<file path="src/rtl/hamming_rx_ctrl.sv">
// Receive sequencer for the serial Hamming(7,4) link: start-bit detection, mid-bit
// sampling of seven code bits, decoder hand-off, nibble pairing and byte output.
module hamming_rx_ctrl #(
  parameter int CLKS_PER_BIT = 16,
  parameter int DEC_TIMEOUT  = 8
) (
  input  logic       clk,
  input  logic       rst_n,
  input  logic       ena,
  input  logic       rx_in,
  output logic       bit_out,
  output logic       bit_stb,
  input  logic       dec_valid,
  input  logic [3:0] dec_nibble,
  output logic [7:0] byte_data,
  output logic       byte_valid,
  input  logic       byte_ready,
  output logic       frame_err,
  output logic       overrun
);

  localparam logic [7:0]  BIT_LAST  = 8'(CLKS_PER_BIT - 1);
  localparam logic [7:0]  HALF_LAST = 8'(CLKS_PER_BIT / 2 - 1);
  localparam logic [15:0] TMO_LAST  = 16'(DEC_TIMEOUT - 1);

  typedef enum logic [2:0] {
    S_IDLE,
    S_START,
    S_DATA,
    S_STOP,
    S_WAIT_DEC
  } state_t;

  state_t      state, state_n;
  logic [7:0]  cnt, cnt_n;
  logic [2:0]  idx, idx_n;
  logic [15:0] tmo, tmo_n;
  logic        good, good_n;
  logic        rx_p0, rx_s;
  logic        stb_n, bit_n, ferr_n, cap;
  logic        half;
  logic [3:0]  low;
  logic        done;

  // Next-state and per-cycle control; every decision uses the synchronised line only.
  always_comb begin
    state_n = state;
    cnt_n   = cnt;
    idx_n   = idx;
    tmo_n   = tmo;
    good_n  = good;
    stb_n   = 1'b0;
    bit_n   = bit_out;
    ferr_n  = 1'b0;
    cap     = 1'b0;
    case (state)
      S_IDLE: begin
        cnt_n = 8'd0;
        if (!rx_s) state_n = S_START;
      end
      S_START: begin
        if (cnt == HALF_LAST) begin
          cnt_n   = 8'd0;
          idx_n   = 3'd0;
          state_n = rx_s ? S_IDLE : S_DATA;
        end else begin
          cnt_n = cnt + 8'd1;
        end
      end
      S_DATA: begin
        if (cnt == BIT_LAST) begin
          cnt_n = 8'd0;
          stb_n = 1'b1;
          bit_n = rx_s;
          if (idx == 3'd6) state_n = S_STOP;
          else             idx_n   = idx + 3'd1;
        end else begin
          cnt_n = cnt + 8'd1;
        end
      end
      S_STOP: begin
        if (cnt == BIT_LAST) begin
          cnt_n   = 8'd0;
          tmo_n   = 16'd0;
          good_n  = rx_s;
          ferr_n  = !rx_s;
          state_n = S_WAIT_DEC;
        end else begin
          cnt_n = cnt + 8'd1;
        end
      end
      S_WAIT_DEC: begin
        // A late dec_valid on the timeout cycle still wins.
        if (dec_valid) begin
          cap     = good;
          state_n = S_IDLE;
        end else if (tmo == TMO_LAST) begin
          ferr_n  = good;
          state_n = S_IDLE;
        end else begin
          tmo_n = tmo + 16'd1;
        end
      end
      default: state_n = S_IDLE;
    endcase
  end

  assign done = cap & half;

  // Stage p0/p1: line synchroniser, then FSM registers.
  always_ff @(posedge clk) begin
    if (!rst_n) begin
      rx_p0 <= 1'b1;
      rx_s  <= 1'b1;
      state <= S_IDLE;
      cnt   <= 8'd0;
      idx   <= 3'd0;
      tmo   <= 16'd0;
      good  <= 1'b0;
    end else if (ena) begin
      rx_p0 <= rx_in;
      rx_s  <= rx_p0;
      state <= state_n;
      cnt   <= cnt_n;
      idx   <= idx_n;
      tmo   <= tmo_n;
      good  <= good_n;
    end
  end

  // Stage p2: registered strobes, nibble pairing and the byte output register.
  always_ff @(posedge clk) begin
    if (!rst_n) begin
      bit_out    <= 1'b0;
      bit_stb    <= 1'b0;
      frame_err  <= 1'b0;
      overrun    <= 1'b0;
      byte_data  <= 8'd0;
      byte_valid <= 1'b0;
      half       <= 1'b0;
      low        <= 4'd0;
    end else if (ena) begin
      bit_out   <= bit_n;
      bit_stb   <= stb_n;
      frame_err <= ferr_n;
      overrun   <= 1'b0;
      if (ferr_n) begin
        half <= 1'b0;
      end else if (cap) begin
        if (!half) begin
          low  <= dec_nibble;
          half <= 1'b1;
        end else begin
          half <= 1'b0;
        end
      end
      if (done) begin
        if (byte_valid && !byte_ready) begin
          overrun <= 1'b1;
        end else begin
          byte_data  <= {dec_nibble, low};
          byte_valid <= 1'b1;
        end
      end else if (byte_valid && byte_ready) begin
        byte_valid <= 1'b0;
      end
    end else begin
      bit_stb   <= 1'b0;
      frame_err <= 1'b0;
      overrun   <= 1'b0;
    end
  end

endmodule

</file>
<file path="config.mk">
export PLATFORM = ihp-sg13g2
export DESIGN_NAME = hamming_rx_ctrl
export DESIGN_NICKNAME = d
export VERILOG_FILES = /design/src/rtl/hamming_rx_ctrl.sv
export SDC_FILE = /design/constraint.sdc
export NUM_CORES = 1
export LEC_CHECK = 0
export BUFFER_PORTS_ARGS = -buffer_cell sg13g2_buf_2
export CAP_MARGIN = 20
export CELL_PAD_IN_SITES_DETAIL_PLACEMENT = 0
export CELL_PAD_IN_SITES_GLOBAL_PLACEMENT = 1
export CORE_ASPECT_RATIO = 0.8
export CORE_MARGIN = 22
export CORE_UTILIZATION = 48
export DETAILED_ROUTE_END_ITERATION = 6
export PLACE_DENSITY_LB_ADDON = 0.1
export SYNTH_ARGS = -nofsm -noshare
export SYNTH_HDL_FRONTEND = slang
export SYNTH_SLANG_ARGS = --single-unit
</file>
<file path="constraint.sdc">
create_clock -name clk -period 1.6 [get_ports clk]
set_input_delay 0.4 -clock clk [delete_from_list [all_inputs] [get_ports clk]]
set_output_delay 0.4 -clock clk [all_outputs]
set_load 0.02 [all_outputs]
</file>
==> results_dict.tcl, run 1 <==
set metrics [dict create \
    globalplace.congestion 0.473 \
    cp.required_ns 1.72 \
    final-hold-violation-count 0 \
    dpl_cell_area_um2 5580 \
    hold-path-endpoint "byte_data[1]" \
    fmax_mhz 685 \
    wl_per_cell_um 20.4 \
    intPower_w 0.00197 \
    fp.dieArea_um2 21200 \
    worstPathArrival_ns 1.58 \
    hpwl_um 6350 \
    total_leakage_power_nw 268 \
    synth-simple-area-share 0.285 \
    whs_path_depth 2 \
    power.total_w 0.00233 \
    tightest_slew_ns 0.298 \
    min-delay-start "low[1]" \
    clk_latency_ns 0.24 \
    cp_slowest_stage_delay_ns 0.28 \
    maxSlewViolCount 0 \
    crit_path_top_delay_cell "nand4_1" \
    drive_above_1_share 0.0971 \
    drc_errors 0 \
    period_needed_ns 1.46 \
    rrSetupSlack_ns 0.14 \
    wl_metal3_um 3700 \
    tap_cells 0 \
    antenna_found_initial 0 \
    cp-start-kind "register" \
    grt_pass1_wl_um 13800 \
    antennaDiodeCount 0 \
    irDropWorstVdd_uv 4610 \
    grt_pass1_vias 2413 \
    utilization 0.588 \
    switching_share 0.156 \
    maxCapViolations 0 \
    track_usage 0.0571 \
    final_cell_mix "dfrbpq_1 (51), tiehi (51), nor2_1 (39)" \
    end_kind "register" \
    cts_hold_buf 0 \
    setup_ws_ns 0.140 \
    synth_xor_xnor_area_share 0.0530 \
    synth_compound_area_frac 0.104 \
    switchingPower_w 0.000362 \
    whs_ns 0.302 \
    vias 2328 \
    start_util 0.502 \
    final.setup_skew_ns 0.00668 \
    grt.overflow.total 0 \
    die_height_um 135 \
    pwr-share-comb 0.039 \
    powerDensity_nw_per_um2 404 \
    coreArea_um2 9810 \
    ys_ff_latch 51 \
    cp_top_family "simple AND/OR/NAND/NOR gates" \
    timing.slew.headroom 0.881 \
    setup_viol 0 \
    hold_class "register to register" \
    drtIter0Drc 146 \
    power_frac_seq 0.741 \
    num-nets-final 419 \
    synth_comb_area_leader "simple AND/OR/NAND/NOR gates" \
    grt_max_degree 9 \
    core.rowCount 23 \
    reg2regPathDepth 7 \
    synth_ff_type "dfrbpq_1" \
    dr.pass1.iters 4 \
    status "finished clean" \
    fanout_violations 0 \
    postRouteAntennaNets 0 \
    crit_top_cell "nand3_1" \
    numClockSinks 51 \
    ioPinCount 23 \
    syn_inst 310 \
    pre_cts_ws_ns 0.146 \
    cts.root.buffer_cell "buf_4" \
    cp_cell_sequence "nand3_1 > buf_1 > or4_2 > o21ai_1 > nand4_1 > or3_1 > nand3_1" \
    numPortBuffers 22 \
    areaGrowthSynthToFinish_pct 17.0 \
    netlist_area_um2 4930 \
    power_frac_clock 0.220 \
    h-tree-depth 3 \
    syn_area_per_cell_um2 15.9 \
    cts_tree "done" \
    path_clk_slew_ns 0.05 \
    seq_area_frac_synth 0.507 \
    period_share 0.913 \
    wl_metal2_um 4600 \
    critical_path_buf_inv_count 1 \
    critPathKind "register to register" \
    routed_wl_um 8420 \
    worstReg2RegStart "tmo[0]" \
    drt-vias-per-instance 5.65 \
    cts_buffers 9 \
    cts.path.max_buffers 2 \
    die_width_um 157 \
    rr_endpoint "state[1]" \
    yosys_warnings 1 \
    critical_path_peak_fanout 7 \
    dr_wl_metal4_um 121 \
    muxShareOfSynthArea 0.00736 \
    ys_types 31 \
    stdcell_area_um2 5770 \
]
-- worst register-to-register path, stage delays in order (launching register included) --
cell	delay, ns
dfrbpq_1	0.22
nand3_1	0.08
buf_1	0.14
or4_2	0.25
o21ai_1	0.11
nand4_1	0.28
or3_1	0.21
nand3_1	0.05
-- power by group through the flow --
stage,Clock (W),Combinational [W],Sequential (W)
CTS,0.000534,0.0000896,0.00172
finish,0.000512,0.0000913,0.00172
global placement,0,0.0000897,0.00175
floorplan,0,0.0000619,0.00175
global route,0.000573,0.000104,0.00172
detailed placement,0,0.0000892,0.00175
-- synth_stat cells (3+ instances only) --
library cell,instances,area (um2)
a21oi_1,28,254
a22oi_1,3,32.5
and2_1,5,45.4
buf_1,9,65.3
buf_2,5,45.4
dfrbpq_1,51,2500
inv_1,13,70.8
nand2_1,28,203
nand2b_1,17,154
nand3_1,12,109
nand3b_1,4,50.8
nand4_1,11,120
nor2_1,39,283
nor2b_1,4,36.3
nor3_1,12,109
nor4_1,14,152
o21ai_1,19,172
or4_1,3,43.5
xnor2_1,18,261
-- logic make-up after synthesis --
logic type,Yosys count
other cells,1
simple gates,156
flops,51
mux,2
xor+xnor,18
buf+inv,28
compound gates,54
-- worst max-delay path by stage --
stage | slack [ns] | from | end | depth (start not counted)
6_report | 0.14 | tmo[0] | state[1] | 7
4_1_cts | 0.13 | state[1] | byte_data[6] | 7
3_5_place_dp | 0.15 | state[1] | byte_data[7] | 7
5_1_grt | -0.002 | tmo[7] | tmo[14] | 7
3_3_place_gp | 0.17 | state[1] | byte_data[6] | 7
2_1_floorplan | 0.24 | tmo[0] | tmo[4] | 7
-- flip-flops by register name (all words and copies together) (netlist names) --
name / flops
good: 1
bit_stb: 1
byte_data: 8
state: 3
bit_out: 1
low: 4
byte_valid: 1
overrun: 1
cnt: 8
tmo: 16
frame_err: 1
rx_s: 1
rx_p0: 1
idx: 3
half: 1
-- layout make-up --
cell class	instances	area, um2
Timing Repair Buffer	53	430
Inverter	13	70.8
Clock buffer	9	131
Tie cell	51	370
Sequential cell	51	2500
Clock inverter	5	27.2
Multi-Input combinational cell	230	2240
Fill cell	557	4040
-- per-layer routing --
layer / up-vias / part of all wire / global-route usage
Metal1: 1262 / - / -
Metal2: 1027 / 0.55 / 0.146
Metal5: - / 0.00083 / 0
Metal3: 36 / 0.44 / 0.0894
Metal4: 3 / 0.014 / 0.000221
-- repair_timing --
item                       4_1_cts  5_1_grt
setup buffers                    0        1
resized for setup                0        2
setup endpoints to repair        0        7
-- through the flow --
step | TNS (ns) | cells
final | 0 | 412
after global routing | -0.00190 | 412
after CTS | 0 | 411
after detailed placement | 0 | 397
after global placement | 0 | 397
after floorplan | 0 | 360
(Power assumes the default switching activity.)
==> run 2: changes to the inputs <==
- RECOVER_POWER: default -> 25
==> run 2 against run 1 <==
Against the previous run: total power is essentially flat; fmax is essentially flat; combinational power is essentially flat; first-iteration DRC count shrank 14%; sequential share of layout area grew 0.18 points; clock skew is essentially flat; register-to-register slack is essentially flat; die area is the same; count of clock-buffer cells in the layout is the same; worst hold slack gained 0.00054 ns; critical path type unchanged; largest cell class unchanged; largest power group unchanged; highest routed layer is now Metal4.
==> results_dict.tcl, run 2 (synthesis gave the netlist of run 1 again) <==
set metrics [dict create \
    worstReg2RegStart "tmo[0]" \
    wl_per_cell_um 20.4 \
    timing.slew.headroom 0.882 \
    grt_pass1_wl_um 13800 \
    hold_class "register to register" \
    antenna_found_initial 0 \
    start_util 0.502 \
    path_clk_slew_ns 0.05 \
    globalplace.congestion 0.473 \
    tap_cells 0 \
    reg2regPathDepth 7 \
    rrSetupSlack_ns 0.14 \
    numPortBuffers 22 \
    ioPinCount 23 \
    maxSlewViolCount 0 \
    die_width_um 157 \
    fillerInstances 559 \
    coreArea_um2 9810 \
    routed_wl_um 8410 \
    dpl_cell_area_um2 5580 \
    fp.dieArea_um2 21200 \
    areaGrowthSynthToFinish_pct 16.5 \
    drt-vias-per-instance 5.63 \
    grtUsagemetal3 0.0894 \
    cts_buffers 9 \
    stdcell_area_um2 5740 \
    grt_use_metal4 0.000221 \
    drc_errors 0 \
    grt.overflow.total 0 \
    postRouteAntennaNets 0 \
    area.sequential_um2 2500 \
    pre_cts_ws_ns 0.146 \
    top_usage_layer "Metal2" \
    wl_metal2_um 4580 \
    num-nets-final 419 \
    numClockSinks 51 \
    grt_use_metal2 0.146 \
    largest_reg_flops 16 \
    irDropWorstVdd_uv 4660 \
    dr_wl_metal4_um 139 \
    top_regs "tmo: 16 flops, byte_data: 8 flops, cnt: 8 flops" \
    tightest_slew_ns 0.297 \
    multi_input_area_um2 2240 \
    cts.root.buffer_cell "buf_4" \
    period_share 0.913 \
    grt_max_degree 9 \
    antennaDiodeCount 0 \
    die_height_um 135 \
    grt_pass1_vias 2413 \
    final_cell_mix "dfrbpq_1 (51), tiehi (51), buf_1 (41)" \
    fanout_violations 0 \
    tns_ns 0 \
    setup_ws_ns 0.139 \
    clk_latency_ns 0.24 \
    vias 2321 \
    cp-start-kind "register" \
    cts.path.max_buffers 2 \
    critical_path_peak_fanout 7 \
    top_register "tmo" \
    wl_metal3_um 3690 \
    setup_viol 0 \
    drtIter0Drc 126 \
    status "finished clean" \
    dr.pass1.iters 4 \
    fmax_mhz 684 \
    cp-startpoint "tmo[0]" \
    core.rowCount 23 \
    rr_endpoint "state[1]" \
    hpwl_um 6350 \
    total_leakage_power_nw 269 \
    h-tree-depth 3 \
    track_usage 0.0571 \
    cts_tree "done" \
    powerDensity_nw_per_um2 406 \
    end_kind "register" \
    crit_path_end "state[1]" \
    period_needed_ns 1.46 \
    cp.required_ns 1.72 \
    maxCapViolations 0 \
    worstPathArrival_ns 1.58 \
    drive_above_1_share 0.0655 \
    final-hold-violation-count 0 \
    critPathKind "register to register" \
    final.setup_skew_ns 0.00679 \
]
run 2: worst min path at each step:
stage | from | cells past startpoint | to
2_1_floorplan | low[0] | 2 | byte_data[0]
3_3_place_gp | low[1] | 2 | byte_data[1]
5_1_grt | byte_ready | 2 | overrun
3_5_place_dp | low[1] | 2 | byte_data[1]
6_report | low[1] | 2 | byte_data[1]
4_1_cts | byte_ready | 2 | overrun
run 2: critical path, cell delays in order, from the launching register on:
cell and delay (ns):
dfrbpq_1 0.22, nand3_1 0.08, buf_1 0.15, or4_2 0.25, o21ai_1 0.11, nand4_1 0.28
or3_1 0.21, nand3_1 0.05
run 2: layout make-up:
type / count / share of cell area
flip-flops and latches: 51 / 0.435
multi-input cells: 230 / 0.390
repair buffers: 53 / 0.0708
tie cells: 51 / 0.0645
clock buffers: 9 / 0.0227
inverters: 13 / 0.0123
clock inverters: 5 / 0.00474
run 2: stage by stage:
stage	utilization	hold WS [ns]	power, W	instances
after detailed placement	0.569	0.293	0.00184	397
after global placement	0.569	0.285	0.00184	397
after floorplan	-	0.274	0.00181	360
after CTS	0.585	0.293	0.00235	411
after global routing	0.586	0.289	0.00240	412
final	0.586	0.303	0.00233	412
run 2: timing repair:
item | 4_1_cts | 5_1_grt
endpoints found under the setup margin | 0 | 7
hold buffers | 0 | 0
setup buffers | 0 | 1
resized for setup | 0 | 2
run 2: metal layers:
metal	vias up	share of wire
Metal1	1262	-
Metal2	1017	0.54
Metal3	42	0.44
Metal5	-	0
Metal4	0	0.017
run 2: power breakdown:
group	internal (W)	switching (W)
Combinational	0.0000273	0.0000639
Clock	0.000217	0.000296
Sequential	0.00172	0.00000431
==> run 3: changes to the inputs <==
- BUFFER_PORTS_ARGS: -buffer_cell sg13g2_buf_2 -> -buffer_cell sg13g2_buf_1
==> run 3 against run 2 <==
Against the previous run: first-iteration DRC count down 21%; non-clock buffer count is 4 higher; combinational power is 0.4% higher; setup slack got worse by 0.0087 ns; total power shrank 0.35%; fmax shrank 0.59%; count of clock-buffer cells in the layout unchanged; register-to-register slack barely moved; routed wire length decreased by 2.6%; sequential power about the same; sequential share of layout area down 0.14 points; critical path type unchanged.
==> results_dict.tcl, run 3 (synthesis gave the netlist of run 1 again) <==
set metrics [dict create \
    status "finished clean" \
    final.setup_skew_ns 0.00633 \
    min-delay-start "low[0]" \
    cp-startpoint "tmo[0]" \
    areaGrowthSynthToFinish_pct 16.9 \
    coreArea_um2 9810 \
    antenna_found_initial 0 \
    worstReg2RegStart "tmo[0]" \
    wl_metal2_um 4360 \
    largest_reg_flops 16 \
    hold_class "register to register" \
    final_common_cell "buf_1" \
    critPathKind "register to register" \
    period_needed_ns 1.47 \
    period_share 0.919 \
    top_register "tmo" \
    drt-vias-per-instance 5.60 \
    globalplace.congestion 0.472 \
    num-nets-final 423 \
    maxCapViolations 0 \
    die_width_um 157 \
    setup_ws_ns 0.130 \
    hpwl_um 6250 \
    grt_pass1_wl_um 13100 \
    fanout_violations 0 \
    drc_errors 0 \
    track_usage 0.0543 \
    stdcell_area_um2 5760 \
    numClockSinks 51 \
    h-tree-depth 3 \
    final_cell_mix "buf_1 (53), dfrbpq_1 (51), tiehi (51)" \
    wl_per_cell_um 19.7 \
    postRouteAntennaNets 0 \
    grt_max_degree 9 \
    wl_metal3_um 3640 \
    path_clk_slew_ns 0.05 \
    end_kind "register" \
    setup_viol 0 \
    cts_buffers 9 \
    timing.slew.headroom 0.881 \
    cp-start-kind "register" \
    numPortBuffers 22 \
    dr_wl_metal4_um 158 \
    total_leakage_power_nw 266 \
    drtIter0Drc 99 \
    antennaDiodeCount 0 \
    cts.path.max_buffers 2 \
    cts_tree "done" \
    tightest_slew_ns 0.298 \
    final-hold-violation-count 0 \
    powerDensity_nw_per_um2 403 \
    routed_wl_um 8190 \
    dpl_cell_area_um2 5560 \
    dr.pass1.iters 4 \
    start_util 0.502 \
    cts.root.buffer_cell "buf_4" \
    ioPinCount 23 \
    worstPathArrival_ns 1.59 \
    cp.required_ns 1.72 \
    pre_cts_ws_ns 0.111 \
    grt_pass1_vias 2354 \
    critical_path_peak_fanout 7 \
    maxSlewViolCount 0 \
    top_regs "tmo: 16 flops, byte_data: 8 flops, cnt: 8 flops" \
    fmax_mhz 680 \
    core.rowCount 23 \
    drive_above_1_share 0.0433 \
    fp.dieArea_um2 21200 \
    irDropWorstVdd_uv 4560 \
    vias 2328 \
    die_height_um 135 \
    clk_latency_ns 0.24 \
    tap_cells 0 \
    grt.overflow.total 0 \
]
==> run 3: cell count changes in the layout (fill, tap and decap cells not counted), sizes merged <==
cell and change:
buf +4
==> run 3: critical path, cell delays in order (launching register included) <==
cell      delay (ns)
dfrbpq_1        0.23
nand3_1         0.18
or4_2           0.28
nor4_2          0.15
buf_2           0.15
buf_1           0.12
nor3_1          0.07
xnor2_1         0.11
nor2_1          0.06
==> run 3: worst paths after layout <==
path / endpoint / depth (start not counted) / slack [ns]
hold / removal: byte_data[0] / 2 / 0.30
setup / recovery: tmo[1] / 8 / 0.13
hold reg to reg: byte_data[0] / 2 / 0.30
setup reg to reg: tmo[1] / 8 / 0.13
==> run 3: timing repair <==
item / 4_1_cts / 5_1_grt
endpoints found under the setup margin: 0 / 4
hold buffers: 0 / 0
resized for setup: 0 / 2
setup buffers: 0 / 4
==> run 3: area by class of cell <==
type | instances | area [um2]
clock buffer | 9 | 131
clock inverter | 5 | 27.2
fill | 555 | 4050
inverter | 13 | 70.8
multi-input combinational | 230 | 2230
sequential | 51 | 2500
tie | 51 | 370
timing repair buffer | 57 | 435
==> run 3: routing by layer <==
metal,part of all wire,vias up,GRT usage
Metal1,-,1271,-
Metal2,0.53,1016,0.132
Metal3,0.44,37,0.0894
Metal4,0.019,4,0.00110
Metal5,0.0037,-,0
==> run 3: stage by stage <==
| stage | total power (W) | utilization | hold WS [ns] | cells | TNS, ns |
|---|---|---|---|---|---|
| floorplan | 0.00181 | - | 0.274 | 360 | 0 |
| global placement | 0.00184 | 0.567 | 0.286 | 398 | 0 |
| detailed placement | 0.00184 | 0.567 | 0.289 | 398 | 0 |
| CTS | 0.00234 | 0.583 | 0.301 | 412 | 0 |
| global route | 0.00239 | 0.587 | 0.313 | 416 | -0.0169 |
| finish | 0.00232 | 0.587 | 0.298 | 416 | 0 |
==> run 3: power by group <==
part | internal [W] | switching [W]
Clock | 0.000217 | 0.000287
Combinational | 0.0000282 | 0.0000635
Sequential | 0.00172 | 0.00000413
Total | 0.00197 | 0.000354
